[src/rtl/m_store_buffer.sv]
// rtl/m_store_buffer.sv - four-entry FIFO store buffer with DM drain port and byte-lane load forwarding
module m_store_buffer (
    input  logic        clk,
    input  logic        reset,
    input  logic        st_valid,
    input  logic [31:0] st_addr,
    input  logic [31:0] st_wd,
    input  logic [3:0]  st_be,
    input  logic [31:0] st_pc,
    output logic        st_ready,
    input  logic        drain_en,
    output logic        dm_we,
    output logic [31:0] dm_addr,
    output logic [31:0] dm_wd,
    output logic [3:0]  dm_be,
    output logic [31:0] dm_pc,
    input  logic [31:0] ld_addr,
    input  logic [31:0] dm_rd,
    output logic [31:0] ld_data,
    output logic [2:0]  count,
    output logic        empty,
    output logic        full
);

    logic [29:0] e_addr [4];
    logic [31:0] e_wd   [4];
    logic [3:0]  e_be   [4];
    logic [31:0] e_pc   [4];

    logic [1:0]  wr_ptr;
    logic [1:0]  rd_ptr;
    logic [2:0]  cnt;
    logic        push;
    logic        pop;
    logic [1:0]  fwd_idx;

    // Byte offsets are meaningless for a word-granular buffer.
    logic        unused_addr_bits;
    assign unused_addr_bits = ^{st_addr[1:0], ld_addr[1:0]};

    assign count    = cnt;
    assign empty    = (cnt == 3'd0);
    assign full     = (cnt == 3'd4);
    assign st_ready = !full;

    assign push  = st_valid && !full;
    assign dm_we = !empty && drain_en;
    assign pop   = dm_we;

    assign dm_addr = {e_addr[rd_ptr], 2'b00};
    assign dm_wd   = e_wd[rd_ptr];
    assign dm_be   = e_be[rd_ptr];
    assign dm_pc   = e_pc[rd_ptr];

    always_ff @(posedge clk) begin
        if (reset) begin
            wr_ptr <= 2'd0;
            rd_ptr <= 2'd0;
            cnt    <= 3'd0;
        end else begin
            if (push) wr_ptr <= wr_ptr + 2'd1;
            if (pop)  rd_ptr <= rd_ptr + 2'd1;
            case ({push, pop})
                2'b10:   cnt <= cnt + 3'd1;
                2'b01:   cnt <= cnt - 3'd1;
                default: cnt <= cnt;
            endcase
        end
    end

    // Payload carries no reset; occupancy alone decides what is visible.
    always_ff @(posedge clk) begin
        if (!reset && push) begin
            e_addr[wr_ptr] <= st_addr[31:2];
            e_wd[wr_ptr]   <= st_wd;
            e_be[wr_ptr]   <= st_be;
            e_pc[wr_ptr]   <= st_pc;
        end
    end

    // Walk oldest to youngest so the youngest matching byte wins each lane.
    always_comb begin
        ld_data = dm_rd;
        fwd_idx = rd_ptr;
        for (int k = 0; k < 4; k++) begin
            fwd_idx = rd_ptr + 2'(k);
            if ((3'(k) < cnt) && (e_addr[fwd_idx] == ld_addr[31:2])) begin
                for (int i = 0; i < 4; i++) begin
                    if (e_be[fwd_idx][i]) ld_data[8*i +: 8] = e_wd[fwd_idx][8*i +: 8];
                end
            end
        end
    end

endmodule

[config.mk]
export PLATFORM = ihp-sg13g2
export DESIGN_NAME = m_store_buffer
export DESIGN_NICKNAME = d
export VERILOG_FILES = /design/src/rtl/m_store_buffer.sv
export SDC_FILE = /design/constraint.sdc
export NUM_CORES = 1
export LEC_CHECK = 0
export ABC_AREA = 1
export BUFFER_PORTS_ARGS = -buffer_cell sg13g2_buf_2
export CAP_MARGIN = 30
export CORE_MARGIN = 20
export CORE_UTILIZATION = 55
export CTS_CLUSTER_DIAMETER = 100
export DETAILED_ROUTE_END_ITERATION = 7
export PLACE_DENSITY = 0.81
export SLEW_MARGIN = 20
export SYNTH_ARGS = -nofsm -noshare
export SYNTH_HDL_FRONTEND = slang
export SYNTH_SLANG_ARGS = --single-unit
[constraint.sdc]
create_clock -name clk -period 1.8 [get_ports clk]
set_clock_uncertainty 0.2 [all_clocks]
set_input_delay 0.09 -clock clk [delete_from_list [all_inputs] [get_ports clk]]
set_output_delay 0.09 -clock clk [all_outputs]
set_load 0.01 [all_outputs]
[ihp-sg13g2_excerpts/config.mk]
# Excerpt of ihp-sg13g2/config.mk
# A value set with ?= is a default, which the design's own settings replace.
export DONT_USE_CELLS += \
sg13g2_lgcp_1 \
sg13g2_sighold \
sg13g2_slgcp_1 \
sg13g2_dfrbp_2
export CORE_MARGIN ?= 17.5
export PLACE_DENSITY ?= 0.65
export MIN_ROUTING_LAYER    ?= Metal2
export MAX_ROUTING_LAYER    ?= Metal5
[ihp-sg13g2_excerpts/tech.lef]
# Excerpt of ihp-sg13g2/lef/sg13g2_tech.lef
LAYER Metal1
  TYPE ROUTING ;
  DIRECTION HORIZONTAL ;
  PITCH 0.42 ;
  WIDTH 0.16 ;
END Metal1
LAYER Metal2
  TYPE ROUTING ;
  DIRECTION VERTICAL ;
  PITCH 0.48 ;
  WIDTH 0.20 ;
END Metal2
LAYER Metal3
  TYPE ROUTING ;
  DIRECTION HORIZONTAL ;
  PITCH 0.42 ;
  WIDTH 0.20 ;
END Metal3
LAYER Metal4
  TYPE ROUTING ;
  DIRECTION VERTICAL ;
  PITCH 0.48 ;
  WIDTH 0.20 ;
END Metal4
LAYER Metal5
  TYPE ROUTING ;
  DIRECTION HORIZONTAL ;
  PITCH 0.42 ;
  WIDTH 0.20 ;
END Metal5
# Excerpt of ihp-sg13g2/lef/sg13g2_stdcell.lef
SITE CoreSite
  CLASS CORE ;
  SIZE 0.48 BY 3.78 ;
END CoreSite
[ihp-sg13g2_excerpts/setRC.tcl]
# Excerpt of ihp-sg13g2/setRC.tcl
# kohm/um and pF/um, for estimates until the routed wires are extracted.
set_layer_rc -layer Metal2 -resistance 2.53519E-03 -capacitance 1.69121E-04
set_layer_rc -layer Metal3 -resistance 1.54329E-03 -capacitance 1.82832E-04
set_layer_rc -layer Metal4 -resistance 6.31424E-04 -capacitance 1.66454E-04
set_layer_rc -layer Metal5 -resistance 6.84051E-04 -capacitance 8.57431E-05
set_wire_rc -signal -resistance 2.07259E-03 -capacitance 1.73072E-04
set_wire_rc -clock -resistance 2.48603E-03 -capacitance 1.44812E-04
[ihp-sg13g2_excerpts/cells.lib]
/* Excerpt of the cell library that the flow read, with its values unchanged. It holds, for a
   selection of cell families, the type with the most instances after synthesis of the first run. It
   also covers part of the worst setup path after synthesis of the first run. Some of that path's
   arcs have their delay table, in full. Of an arc's conditions, only those that set its delay on
   the path are kept. Everything else is left out. */
/* ihp-sg13g2/lib/sg13g2_stdcell_typ_1p20V_25C.lib */
library (sg13g2_stdcell_typ_1p20V_25C) {
  delay_model : table_lookup;
  capacitive_load_unit (1,pf);
  leakage_power_unit : "1pW";
  time_unit : "1ns";
  voltage_unit : "1V";
  input_threshold_pct_fall : 50;
  input_threshold_pct_rise : 50;
  nom_temperature : 25;
  nom_voltage : 1.2;
  output_threshold_pct_fall : 50;
  output_threshold_pct_rise : 50;
  slew_lower_threshold_pct_fall : 20;
  slew_lower_threshold_pct_rise : 20;
  slew_upper_threshold_pct_fall : 80;
  slew_upper_threshold_pct_rise : 80;
  operating_conditions (sg13g2_stdcell_typ_1p20V_25C) {
    process : 1;
    temperature : 25;
    voltage : 1.2;
  }
  lu_table_template (TIMING_DELAY_7x7ds1) {
    variable_1 : input_net_transition;
    variable_2 : total_output_net_capacitance;
  }
  cell (sg13g2_buf_8) {
    area : 23.5872;
    pin (X) {
      direction : "output";
      function : "A";
      max_capacitance : 2.4;
      timing () {
        related_pin : "A";
        timing_sense : positive_unate;
        timing_type : combinational;
        cell_rise (TIMING_DELAY_7x7ds1) {
          index_1 ("0.0186, 0.0966, 0.174, 0.3294, 0.6408, 1.263, 2.5074");
          index_2 ("0.001, 0.1872, 0.312, 0.5184, 0.864, 1.44, 2.4");
          values ( \
            "0.0558704, 0.128711, 0.172578, 0.244419, 0.365035, 0.565099, 0.898737", \
            "0.0936785, 0.167695, 0.211413, 0.283443, 0.403843, 0.604508, 0.938082", \
            "0.118276, 0.194256, 0.23788, 0.309986, 0.430223, 0.630608, 0.964049", \
            "0.153844, 0.234287, 0.277558, 0.348997, 0.468887, 0.668695, 1.00243", \
            "0.202884, 0.292883, 0.335451, 0.406911, 0.526009, 0.725633, 1.05896", \
            "0.269509, 0.377137, 0.419155, 0.489546, 0.608051, 0.806617, 1.13888", \
            "0.359444, 0.487487, 0.536873, 0.606497, 0.725066, 0.923544, 1.25452" \
          );
        }
      }
    }
    pin (A) {
      direction : "input";
      capacitance : 0.00856578;
    }
  }
  cell (sg13g2_dfrbpq_1) {
    area : 48.9888;
    cell_leakage_power : 510.516;
    pin (Q) {
      direction : "output";
      function : "IQ";
      max_capacitance : 0.3;
      timing () {
        related_pin : "CLK";
        timing_sense : non_unate;
        timing_type : rising_edge;
        cell_rise (TIMING_DELAY_7x7ds1) {
          index_1 ("0.0186, 0.0966, 0.174, 0.3294, 0.6408, 1.263, 2.5074");
          index_2 ("0.001, 0.0234, 0.039, 0.0648, 0.108, 0.18, 0.3");
          values ( \
            "0.156312, 0.221556, 0.264872, 0.336742, 0.456284, 0.655461, 0.98727", \
            "0.193883, 0.259702, 0.303134, 0.374646, 0.494267, 0.693571, 1.02603", \
            "0.219552, 0.28525, 0.328671, 0.400172, 0.519756, 0.718981, 1.05283", \
            "0.258003, 0.323679, 0.367198, 0.438686, 0.558207, 0.75734, 1.0894", \
            "0.313349, 0.378983, 0.422406, 0.494019, 0.613563, 0.812697, 1.14462", \
            "0.389671, 0.455303, 0.498808, 0.570266, 0.689911, 0.889149, 1.22102", \
            "0.492522, 0.55849, 0.601935, 0.673454, 0.793027, 0.992345, 1.32417" \
          );
        }
      }
    }
    pin (CLK) {
      direction : "input";
      capacitance : 0.00276968;
    }
    pin (D) {
      direction : "input";
      capacitance : 0.00141962;
    }
    pin (RESET_B) {
      direction : "input";
      capacitance : 0.00508666;
    }
    ff (IQ,IQN) {
      clear : "RESET_B'";
      clocked_on : "CLK";
      next_state : "D";
    }
  }
  cell (sg13g2_nand2_1) {
    area : 7.2576;
    cell_leakage_power : 81.2456;
    pin (Y) {
      direction : "output";
      function : "!(A*B)";
      max_capacitance : 0.3;
    }
    pin (A) {
      direction : "input";
      capacitance : 0.00288593;
    }
    pin (B) {
      direction : "input";
      capacitance : 0.00297812;
    }
  }
  cell (sg13g2_o21ai_1) {
    area : 9.072;
    cell_leakage_power : 126.64;
    pin (Y) {
      direction : "output";
      function : "!((A1+A2)*B1)";
      max_capacitance : 0.3;
    }
    pin (A1) {
      direction : "input";
      capacitance : 0.00337155;
    }
    pin (A2) {
      direction : "input";
      capacitance : 0.0033406;
    }
    pin (B1) {
      direction : "input";
      capacitance : 0.00320963;
    }
  }
  cell (sg13g2_xnor2_1) {
    area : 14.5152;
    pin (Y) {
      direction : "output";
      function : "!(A^B)";
      max_capacitance : 0.3;
      timing () {
        related_pin : "B";
        timing_sense : positive_unate;
        timing_type : combinational;
        when : "A";
        cell_rise (TIMING_DELAY_7x7ds1) {
          index_1 ("0.0186, 0.0966, 0.174, 0.3294, 0.6408, 1.263, 2.5074");
          index_2 ("0.001, 0.0234, 0.039, 0.0648, 0.108, 0.18, 0.3");
          values ( \
            "0.0680719, 0.134896, 0.177704, 0.248856, 0.36832, 0.567506, 0.899342", \
            "0.100331, 0.168662, 0.211868, 0.283028, 0.402285, 0.601294, 0.933372", \
            "0.121679, 0.190904, 0.234317, 0.305513, 0.424818, 0.623668, 0.955764", \
            "0.151833, 0.223555, 0.266759, 0.337825, 0.457747, 0.656362, 0.988317", \
            "0.193827, 0.272249, 0.315637, 0.386263, 0.505466, 0.704191, 1.03646", \
            "0.248798, 0.339586, 0.384086, 0.45566, 0.573466, 0.77121, 1.1025", \
            "0.320612, 0.432492, 0.480335, 0.552726, 0.672576, 0.87284, 1.20327" \
          );
        }
      }
    }
    pin (A) {
      direction : "input";
      capacitance : 0.00562179;
    }
    pin (B) {
      direction : "input";
      capacitance : 0.00508831;
    }
  }
}
### Use of the excerpt's cells after synthesis of the first run

Cells by type
* nand2_1: number 1251, area 9079.3 sq um
* o21ai_1: number 631, area 5724.4 sq um
* dfrbpq_1: number 401, area 19644.5 sq um
* buf_8: number 47, area 1108.6 sq um
* xnor2_1: number 37, area 537.1 sq um
* other types (31): number 2023, area 18890.6 sq um
* total: number 4390, area 54984.5 sq um

### Slew, load and delay along the worst setup path after synthesis of the first run

Ideal clock, no wire load.

* path type: register -> output
* clock arrival at the launching flip-flop: 0.0000 ns

Arcs
* dfrbpq_1: pins CLK -> Q, edges rise -> rise, input slew 0.0000 ns, fanout 2, load 0.0224 pF, arc delay 0.2097 ns, arrival at the output 0.2097 ns
* buf_16: pins A -> X, edges rise -> rise, input slew 0.0995 ns, fanout 10, load 0.1179 pF, arc delay 0.1181 ns, arrival at the output 0.3278 ns
* xor2_1: pins B -> X, edges rise -> rise, input slew 0.0458 ns, fanout 1, load 0.0087 pF, arc delay 0.1303 ns, arrival at the output 0.4580 ns
* buf_8: pins A -> X, edges rise -> rise, input slew 0.0998 ns, fanout 10, load 0.0735 pF, arc delay 0.1235 ns, arrival at the output 0.5816 ns
* buf_16: pins A -> X, edges rise -> rise, input slew 0.0522 ns, fanout 10, load 0.0680 pF, arc delay 0.0856 ns, arrival at the output 0.6671 ns
* buf_16: pins A -> X, edges rise -> rise, input slew 0.0321 ns, fanout 10, load 0.0468 pF, arc delay 0.0716 ns, arrival at the output 0.7387 ns
* nor2_2: pins A -> Y, edges rise -> fall, input slew 0.0262 ns, fanout 1, load 0.0055 pF, arc delay 0.0319 ns, arrival at the output 0.7706 ns
* a21oi_2: pins B1 -> Y, edges fall -> rise, input slew 0.0391 ns, fanout 3, load 0.0111 pF, arc delay 0.0778 ns, arrival at the output 0.8484 ns
* xnor2_1: pins B -> Y, edges rise -> rise, input slew 0.0744 ns, fanout 1, load 0.0029 pF, arc delay 0.0970 ns, arrival at the output 0.9454 ns
* nand2_1: pins A -> Y, edges rise -> fall, input slew 0.0635 ns, fanout 1, load 0.0058 pF, arc delay 0.0660 ns, arrival at the output 1.0114 ns
* nor2_2: pins A -> Y, edges fall -> rise, input slew 0.0529 ns, fanout 1, load 0.0029 pF, arc delay 0.0557 ns, arrival at the output 1.0671 ns
* nand2_1: pins A -> Y, edges rise -> fall, input slew 0.0361 ns, fanout 1, load 0.0055 pF, arc delay 0.0548 ns, arrival at the output 1.1219 ns
* nor2_2: pins B -> Y, edges fall -> rise, input slew 0.0461 ns, fanout 1, load 0.0029 pF, arc delay 0.0445 ns, arrival at the output 1.1664 ns
* nand3_1: pins A -> Y, edges rise -> fall, input slew 0.0356 ns, fanout 1, load 0.0036 pF, arc delay 0.0652 ns, arrival at the output 1.2317 ns
* buf_4: pins A -> X, edges fall -> fall, input slew 0.0575 ns, fanout 4, load 0.0221 pF, arc delay 0.0958 ns, arrival at the output 1.3275 ns
* nor2b_2: pins A -> Y, edges fall -> rise, input slew 0.0329 ns, fanout 1, load 0.0087 pF, arc delay 0.0579 ns, arrival at the output 1.3853 ns
* buf_8: pins A -> X, edges rise -> rise, input slew 0.0560 ns, fanout 8, load 0.0461 pF, arc delay 0.0918 ns, arrival at the output 1.4771 ns
* nor2_2: pins A -> Y, edges rise -> fall, input slew 0.0376 ns, fanout 1, load 0.0060 pF, arc delay 0.0367 ns, arrival at the output 1.5138 ns
* a21oi_2: pins A2 -> Y, edges fall -> rise, input slew 0.0241 ns, fanout 1, load 0.0100 pF, arc delay 0.0795 ns, arrival at the output 1.5933 ns

* arrival time: 1.5933 ns
* required time: 1.5100 ns
* slack: -0.0833 ns

==> flow_metrics.tcl, run 1 <==
set metrics [dict create \
    ir_worst_vdd_mv 28.3 \
    cts_tree "done" \
    multi_input_area_sq_mm 0.0293 \
    synth_seq_cells 401 \
    synth_area_sq_mm 0.0550 \
    seqCellArea_sq_mm 0.0197 \
    rr_startpoint "count[1]$_SDFFE_PP0P_" \
    diodes 0 \
    r2r_cells 13 \
    ios 307 \
    power_leakage_nw 2130 \
    rsz0062_at_grt "yes" \
    place_ws_ns -0.834 \
    crit_required_ns 1.51 \
    slowest_stage "dfrbpq_2" \
    outcome "complete, but fails checks" \
    setup.worst_path.class "reg2out" \
    slew_headroom_pct 87.1 \
    die_h_um 356 \
    max_cap_viol_count 0 \
    die-area_sq_mm 0.127 \
    r2r_slack_ns 0.04 \
    wl_per_cell_um 28.5 \
    route.vias.total 37533 \
    num_rows 82 \
    n_fill_cell 4124 \
    hold_viol 0 \
    netlist_instances 4390 \
    yosys.area.top_type "dfrbpq_1" \
    antenna_found_initial 0 \
    fin_cells 6084 \
    fin_crit_sh_pct 157 \
    grt_pass1_vias 33529 \
    crit_fanout 8 \
    drtIter0Drc 3718 \
    p_total_mw 55.2 \
    finalWorstSetupSlack_ns -1.02 \
    initial_core_util_pct 56.2 \
    path_clk_slew_ns 0.03 \
    worstSetupEndpoint "ld_data[27]" \
    antenna_left 0 \
    max_stage_delay_ns 0.22 \
    synthesis.yosys.warnings 1 \
    fanout_violations 0 \
    hp-class "reg2reg" \
    synth_cell_types 36 \
    synth_top_area_share_pct 35.7 \
    dr.pass1.iters 5 \
    worstReg2RegEnd "e_wd[1][27]$_DFFE_PP_" \
    syn2layout_area_growth_pct 35.3 \
    clockRootBuffer "buf_16" \
    grt_pass1_wl_mm 238 \
    routed_via_density 6.17 \
    fmax_mhz 355 \
    remaining_drc_errors 0 \
    io_buffers 300 \
    path_cells "buf_8 -> buf_16 -> buf_8 -> o21ai_1 -> buf_1 -> nand2_2 -> nand2_2 -> xnor2_1 -> nand2_2 -> nor2_2 -> nand2_2 -> nor2_2 -> buf_8 -> nand3_1 -> buf_8 -> buf_16 -> nand3_1 -> nand2_1 -> a21oi_2 -> buf_2" \
    endpoint_kind "output pin" \
    clk_latency_ns 0.30 \
    nets 6245 \
    cts_sinks 401 \
    start_kind "flip-flop" \
    layout-drive-gt1-share_pct 20.1 \
    slew_viol_final 0 \
    avgSynthCellArea_sq_um 12.5 \
    dp_hpwl_mm 122 \
    cts_buffer_depth 3 \
    grtUsageTotal_pct 15.8 \
    gp_congestion 0.624 \
    core-area_sq_mm 0.0979 \
    fin_crit_ns 2.82 \
    setup_violations 34 \
    powerDensity_mw_per_mm2 742 \
    seq_area_frac_synth_pct 35.7 \
    htreeDepth 3 \
    wl_mm 173 \
    cp-startpoint "rd_ptr[0]$_SDFFE_PP0P_" \
    gr-total-overflow 0 \
    numCtsBuffers 61 \
    die_width_um 356 \
    violations "setup timing" \
    grt_max_degree 9 \
    dp.cells 5842 \
    tightestPinTransition_ns 0.324 \
    arrival_ns 2.53 \
    synth_area_leaders "dfrbpq_1 (36%), nand2_1 (17%), o21ai_1 (10%)" \
    tapCellCount 0 \
]
==> worst max-delay path, delay by kind of cell, from the launching register on <==
family	cells	cell delay (ns)
buffers and inverters	8	0.87
xor gates and xnor gates	1	0.09
DFF	1	0.22
AOI/OAI and AO/OA	2	0.28
and+or+nand+nor	9	0.76
==> kinds of logic after synthesis <==
| kind of cell | Yosys count | synth area share (%) |
|---|---|---|
| AO/OA/AOI/OAI | 1143 | 19.6 |
| XOR/XNOR | 39 | 1.03 |
| buffers and inverters | 652 | 12.2 |
| flip-flops | 401 | 35.7 |
| multiplexers | 1 | 0.0330 |
| other | 2 | 0.0264 |
| AND/OR/NAND/NOR | 2152 | 31.4 |
==> how the worst min path moves through the flow <==
stage                     slack, ns                endpoint                  start  depth (start not counted)
after CTS                      0.07   count[1]$_SDFFE_PP0P_                  reset                          3
after detailed placement       0.06   count[1]$_SDFFE_PP0P_                  reset                          2
after floorplan                0.04  wr_ptr[0]$_SDFFE_PP0P_               st_valid                          2
final                          0.09   e_pc[2][17]$_DFFE_PP_  e_pc[2][17]$_DFFE_PP_                          2
after global placement         0.05   count[1]$_SDFFE_PP0P_                  reset                          2
after global routing           0.07   count[1]$_SDFFE_PP0P_                  reset                          3
==> cell usage after synthesis, drive strengths merged <==
library cell and instances:
nand2 1339, o21ai 631, nor2 458, a21oi 437, dfrbpq 401, buf 340
inv 312, nand3 238, a22oi 72, nand2b 56, xnor2 37, nor2b 28
and2 13, nor3 11, nand4 5, a221oi 3, and3 2, xor2 2
mux2 1, nand3b 1, nor4 1, tiehi 1, tielo 1
==> timing repair <==
| item | in CTS | in global routing |
|---|---|---|
| resized for setup | 232 | 238 |
| endpoints found under the setup margin | 104 | 311 |
| hold endpoints to repair | 401 | 0 |
| setup buffers | 37 | 40 |
| pin swaps | 69 | 101 |
| hold buffers | 102 | 0 |
==> report_power, final <==
group          switching (mW)  internal [mW]  total (mW)
Sequential               2.21           16.9        19.1
Clock                    2.89           5.38        8.27
Combinational            16.0           11.9        27.9
==> final cells by class <==
type,count,share of cell area (%)
sequential,401,26.4
clock buffer,67,4.05
clock inverter,3,0.0317
tie,403,3.93
multi-input combinational,3335,39.3
timing repair buffer,1563,23.9
inverter,312,2.37
==> per-stage QoR <==
stage	hold WS [ns]	cell area (sq um)	setup TNS, ns	util, %
floorplan	0.0363	57900	-1.02	-
global placement	0.0525	65900	-27.49	67.3
detailed placement	0.0589	65900	-37.47	67.4
CTS	0.0676	72300	-28.40	73.9
global route	0.0667	74400	-38.33	76.0
finish	0.0887	74400	-30.64	76.0
==> sequential cells by signal (all words and copies together) (netlist names), named ones only <==
signal,flops
count,3
e_addr,120
e_be,16
e_pc,128
e_wd,128
rd_ptr,2
wr_ptr,2
==> per-layer routing <==
| metal | routed length (um) | share of wire [%] | vias to the layer above | global-route usage, % |
|---|---|---|---|---|
| Metal5 | 1520 | 0.88 | - | 0.257 |
| Metal4 | 21100 | 12 | 113 | 1.32 |
| Metal3 | 74000 | 43 | 2925 | 25.6 |
| Metal2 | 76700 | 44 | 17000 | 37.2 |
| Metal1 | - | - | 17495 | - |
==> cells in the final DEF (no fill, tap or decap), types with 37 or more instances in the layout <==
master,netlist,final
a21oi_1,388,332
nor2_1,306,270
dfrbpq_1,401,396
nand2b_1,53,52
tiehi,1,401
nor2_2,152,188
nand2_1,1251,1201
nand2_2,88,138
xnor2_1,37,37
buf_16,35,114
inv_1,305,305
a21oi_2,49,105
buf_8,47,153
buf_2,93,424
buf_1,131,777
dlygate4sd3_1,0,102
a22oi_1,72,72
o21ai_1,631,631
buf_4,34,60
nand3_1,238,238
Power figures use the tool's default switching activity.
==> run 2: changes to the inputs <==
- RECOVER_POWER: unset -> 25
==> flow_metrics.tcl, run 2 (synthesis results as in run 1) <==
set metrics [dict create \
    hold_viol 0 \
    start_kind "flip-flop" \
    rsz0062_at_grt "yes" \
    path_clk_slew_ns 0.03 \
    setup.worst_path.class "reg2out" \
    grt_max_degree 9 \
    nets 6245 \
    layout-drive-gt1-share_pct 19.7 \
    numCtsBuffers 61 \
    wl_mm 173 \
    ir_worst_vdd_mv 28.3 \
    io_buffers 300 \
    ios 307 \
    layout_common_cells "nand2_1 (1204), buf_1 (791), o21ai_1 (631)" \
    cts_buffer_depth 3 \
    die_width_um 356 \
    dr.pass1.iters 5 \
    cts_tree "done" \
    remaining_drc_errors 0 \
    diodes 0 \
    arrival_ns 2.53 \
    grtUsageTotal_pct 15.8 \
    power_leakage_nw 2130 \
    clockRootBuffer "buf_16" \
    cts_sinks 401 \
    outcome "complete, but fails checks" \
    route.vias.total 37657 \
    path_cells "buf_8 -> buf_16 -> buf_8 -> o21ai_1 -> buf_1 -> nand2_2 -> nand2_2 -> xnor2_1 -> nand2_2 -> nor2_2 -> nand2_2 -> nor2_2 -> buf_8 -> nand3_1 -> buf_8 -> buf_16 -> nand3_1 -> nand2_1 -> a21oi_2 -> buf_2" \
    reg_top3 "e_pc: 128 flops, e_wd: 128 flops, e_addr: 120 flops" \
    multi_input_area_sq_mm 0.0292 \
    fin_crit_ns 2.82 \
    tapCellCount 0 \
    n_fill_cell 4149 \
    hp-class "reg2reg" \
    slew_headroom_pct 85.9 \
    max_cap_viol_count 0 \
    grt_pass1_vias 33529 \
    die_h_um 356 \
    setup_violations 285 \
    grt_pass1_wl_mm 238 \
    p_seq_share_pct 34.6 \
    p_comb_share_pct 50.4 \
    fmax_mhz 355 \
    powerDensity_mw_per_mm2 743 \
    violations "setup timing" \
    slew_viol_final 0 \
    fanout_violations 0 \
    crit_fanout 8 \
    wl_per_cell_um 28.5 \
    sw_frac_of_total_pct 38.2 \
    final_common_cell "nand2_1" \
    antenna_found_initial 0 \
    endpoint_kind "output pin" \
    htreeDepth 3 \
    p_int_mw 34.1 \
    crit_required_ns 1.51 \
    routed_via_density 6.19 \
    gp_congestion 0.624 \
    initial_core_util_pct 56.2 \
    fin_crit_sh_pct 156 \
    switchingPower_mw 21.1 \
    core-area_sq_mm 0.0979 \
    tightestPinTransition_ns 0.354 \
    die-area_sq_mm 0.127 \
    syn2layout_area_growth_pct 35.1 \
    seqCellArea_sq_mm 0.0197 \
    dp_hpwl_mm 122 \
    clk_latency_ns 0.30 \
    holdWs_ns 0.0887 \
    p_total_mw 55.2 \
    max_stage_delay_ns 0.22 \
    antenna_left 0 \
    drtIter0Drc 3491 \
    slowest_stage "dfrbpq_2" \
    num_rows 82 \
    gr-total-overflow 0 \
    clkPwrFrac_pct 15.0 \
    finalWorstSetupSlack_ns -1.02 \
]
==> run 2: cell types whose count changed in the layout (fill, tap and decap cells not counted), moves of 3 or more <==
cell	before	now
buf_1	777	791
buf_2	424	416
buf_4	60	57
buf_8	153	150
nand2_1	1201	1204
nand2_2	138	135
==> run 2: what timing repair did <==
action,in CTS,in global routing
pin swaps,69,101
cloned,0,0
setup buffers,37,40
hold buffers,102,0
resized for setup,232,238
hold endpoints to repair,401,0
endpoints found under the setup margin,104,311
==> run 2: area by class of cell <==
| cell class | count | area share [%] |
|---|---|---|
| clock buffers | 67 | 4.06 |
| clock inverters | 3 | 0.0317 |
| inverters | 312 | 2.37 |
| multi-input cells | 3335 | 39.3 |
| flip-flops and latches | 401 | 26.4 |
| tie cells | 403 | 3.94 |
| repair buffers | 1563 | 23.8 |
==> run 2: power groups by stage <==
stage | logic (mW) | clock network (mW) | registers, mW
global placement | 22.6 | 0 | 18.8
global route | 29.8 | 8.58 | 19.3
detailed placement | 23.3 | 0 | 18.9
floorplan | 15.0 | 0 | 18.1
CTS | 25.0 | 8.21 | 18.8
finish | 27.8 | 8.28 | 19.1
==> run 2: layer usage <==
metal	wire, um	GRT usage, %	share of wire (%)
Metal3	74100	25.6	43
Metal4	21100	1.32	12
Metal2	76600	37.2	44
Metal5	1540	0.257	0.89
==> run 2: worst paths after layout <==
path / startpoint / end / slack, ns / cells after the start
setup / recovery: rd_ptr[0]$_SDFFE_PP0P_ / ld_data[27] / -1.02 / 20
hold / removal: e_pc[2][17]$_DFFE_PP_ / e_pc[2][17]$_DFFE_PP_ / 0.09 / 2
setup reg to reg: count[2]$_SDFFE_PP0P_ / e_pc[1][27]$_DFFE_PP_ / -0.25 / 13
hold reg to reg: e_pc[2][17]$_DFFE_PP_ / e_pc[2][17]$_DFFE_PP_ / 0.09 / 2
==> run 2: critical path, delay by kind of cell (launching register included) <==
family / cells / cell delay [ns]
compound gates: 2 / 0.29
buf+inv: 8 / 0.87
simple gates: 9 / 0.73
flops: 1 / 0.22
xor+xnor: 1 / 0.10
==> run 2: stage by stage <==
stage	setup WS, ns	util, %	TNS (ns)	instances	instance area [sq um]
after floorplan	-0.0319	-	-1.02	4791	57900
after global placement	-0.580	67.3	-27.49	5838	65900
after detailed placement	-0.834	67.4	-37.47	5842	65900
after CTS	-0.929	73.9	-28.40	6049	72300
after global routing	-1.17	75.9	-92.48	6084	74300
final	-1.02	75.9	-48.72	6084	74300
==> run 3: changes to the inputs <==
- BUFFER_PORTS_ARGS: -buffer_cell sg13g2_buf_2 -> unset
- CORE_UTILIZATION: 55 -> 59
- DONT_BUFFER_PORTS: unset -> 1
- PLACE_DENSITY: 0.81 -> 0.82
==> flow_metrics.tcl, run 3 (synthesis results as in run 1) <==
set metrics [dict create \
    antenna_left 0 \
    fanout_violations 0 \
    hp-class "reg2reg" \
    core-area_sq_mm 0.0922 \
    nets 5969 \
    outcome "complete, but fails checks" \
    slowest_stage "dfrbpq_2" \
    tightestPinTransition_ns 0.360 \
    clk_latency_ns 0.29 \
    r2r_cells 13 \
    power_leakage_nw 1940 \
    reg_top3 "e_pc: 128 flops, e_wd: 128 flops, e_addr: 120 flops" \
    route.vias.total 35844 \
    hold_viol 0 \
    htreeDepth 3 \
    dp.cells 5588 \
    io_buffers 0 \
    fin_crit_sh_pct 150 \
    grt_pass1_wl_mm 229 \
    gp_congestion 0.624 \
    hold_depth 2 \
    max_cap_viol_count 0 \
    initial_core_util_pct 59.7 \
    routed_via_density 6.17 \
    slew_headroom_pct 85.6 \
    ios 307 \
    die-area_sq_mm 0.119 \
    p_total_mw 52.6 \
    slew_viol_final 0 \
    cts_sinks 401 \
    powerDensity_mw_per_mm2 748 \
    final_common_cell "nand2_1" \
    drtIter0Drc 3411 \
    finalWorstSetupSlack_ns -0.905 \
    dp_hpwl_mm 119 \
    gr-total-overflow 0 \
    dr.pass1.iters 5 \
    cts_buffer_depth 3 \
    die_width_um 345 \
    violations "setup timing" \
    grt_pass1_vias 32066 \
    fin_cells 5810 \
    num_rows 80 \
    arrival_ns 2.41 \
    antenna_found_initial 2 \
    fmax_mhz 370 \
    remaining_drc_errors 0 \
    grt_max_degree 9 \
    rsz0062_at_grt "yes" \
    cts_tree "done" \
    start_kind "flip-flop" \
    setup_violations 355 \
    fin_crit_ns 2.70 \
    max_stage_delay_ns 0.23 \
    wl_mm 157 \
    clockRootBuffer "buf_16" \
    wl_per_cell_um 27.0 \
    syn2layout_area_growth_pct 27.8 \
    numCtsBuffers 61 \
    tapCellCount 0 \
    ir_worst_vdd_mv 32.0 \
    place_ws_ns -0.675 \
    crit_fanout 8 \
    layout_common_cells "nand2_1 (1191), buf_1 (859), o21ai_1 (631)" \
    crit_required_ns 1.51 \
    grtUsageTotal_pct 16.3 \
    path_cells "buf_16 -> buf_8 -> buf_8 -> buf_8 -> o21ai_1 -> nand2_1 -> nand2_2 -> nor2_1 -> nor2_2 -> nand2_2 -> nor2_2 -> nand2_1 -> nor2_2 -> buf_8 -> nand3_1 -> buf_4 -> buf_8 -> nor2_2 -> nor2_2 -> nand2_2 -> a21oi_2" \
    die_h_um 345 \
    endpoint_kind "output pin" \
    path_clk_slew_ns 0.03 \
    setup.worst_path.class "reg2out" \
    layout-drive-gt1-share_pct 14.0 \
]
==> run 3: layout make-up <==
type	instances	area [sq um]
Multi-Input combinational cell	3335	29000
Fill cell	3959	21900
Sequential cell	401	19700
Clock buffer	67	3040
Tie cell	403	2920
Inverter	312	1750
Timing Repair Buffer	1287	13900
Clock inverter	4	21.8
Antenna cell	1	5.44
==> run 3: per-layer routing <==
metal   vias to the layer above  global-route usage, %  part of all wire, %  wire length (um)
Metal3                     2632                   25.4                   42             66100
Metal4                       94                   1.49                   11             17700
Metal2                    16159                   39.7                   46             72300
Metal1                    16959                      -                    -                 -
Metal5                        -                 0.0491                 0.60               950
==> run 3: metrics by stage <==
step	hold WS (ns)	setup TNS [ns]	util [%]	area, sq um
2_1_floorplan	0.0363	-1.02	-	57900
6_report	0.0871	-51.01	76.2	70300
5_1_grt	0.0472	-111.84	76.2	70300
3_5_place_dp	-0.0502	-29.17	68.5	63100
3_3_place_gp	-0.0525	-22.89	68.4	63000
4_1_cts	0.0484	-25.74	75.2	69300
==> run 3: path summary, 6_finish.rpt <==
check	start	slack (ns)	to
worst min-delay path	e_pc[2][0]$_DFFE_PP_	0.09	e_pc[2][0]$_DFFE_PP_
worst max register to register	count[2]$_SDFFE_PP0P_	-0.18	e_pc[0][6]$_DFFE_PP_
worst min register to register	e_pc[2][0]$_DFFE_PP_	0.09	e_pc[2][0]$_DFFE_PP_
worst max-delay path	rd_ptr[0]$_SDFFE_PP0P_	-0.90	ld_data[30]
==> run 3: critical path: cells and delay by family, from the launching register on <==
family                 cells  cell delay [ns]
AOI/OAI and AO/OA          2             0.27
buffers and inverters      7             0.67
DFF                        1             0.23
and+or+nand+nor           12             0.94
==> run 3: what timing repair did <==
action | in CTS | in global routing
hold buffers | 101 | 0
setup buffers | 28 | 25
pin swaps | 53 | 85
gates resized for setup | 204 | 165
hold endpoints to repair | 401 | 0
setup endpoints to repair | 140 | 242
==> run 3: power breakdown <==
part,switching (mW),internal [mW],total [mW]
logic,15.1,10.4,25.5
registers,2.06,16.9,18.9
clock network,2.78,5.41,8.20
total,19.9,32.6,52.6
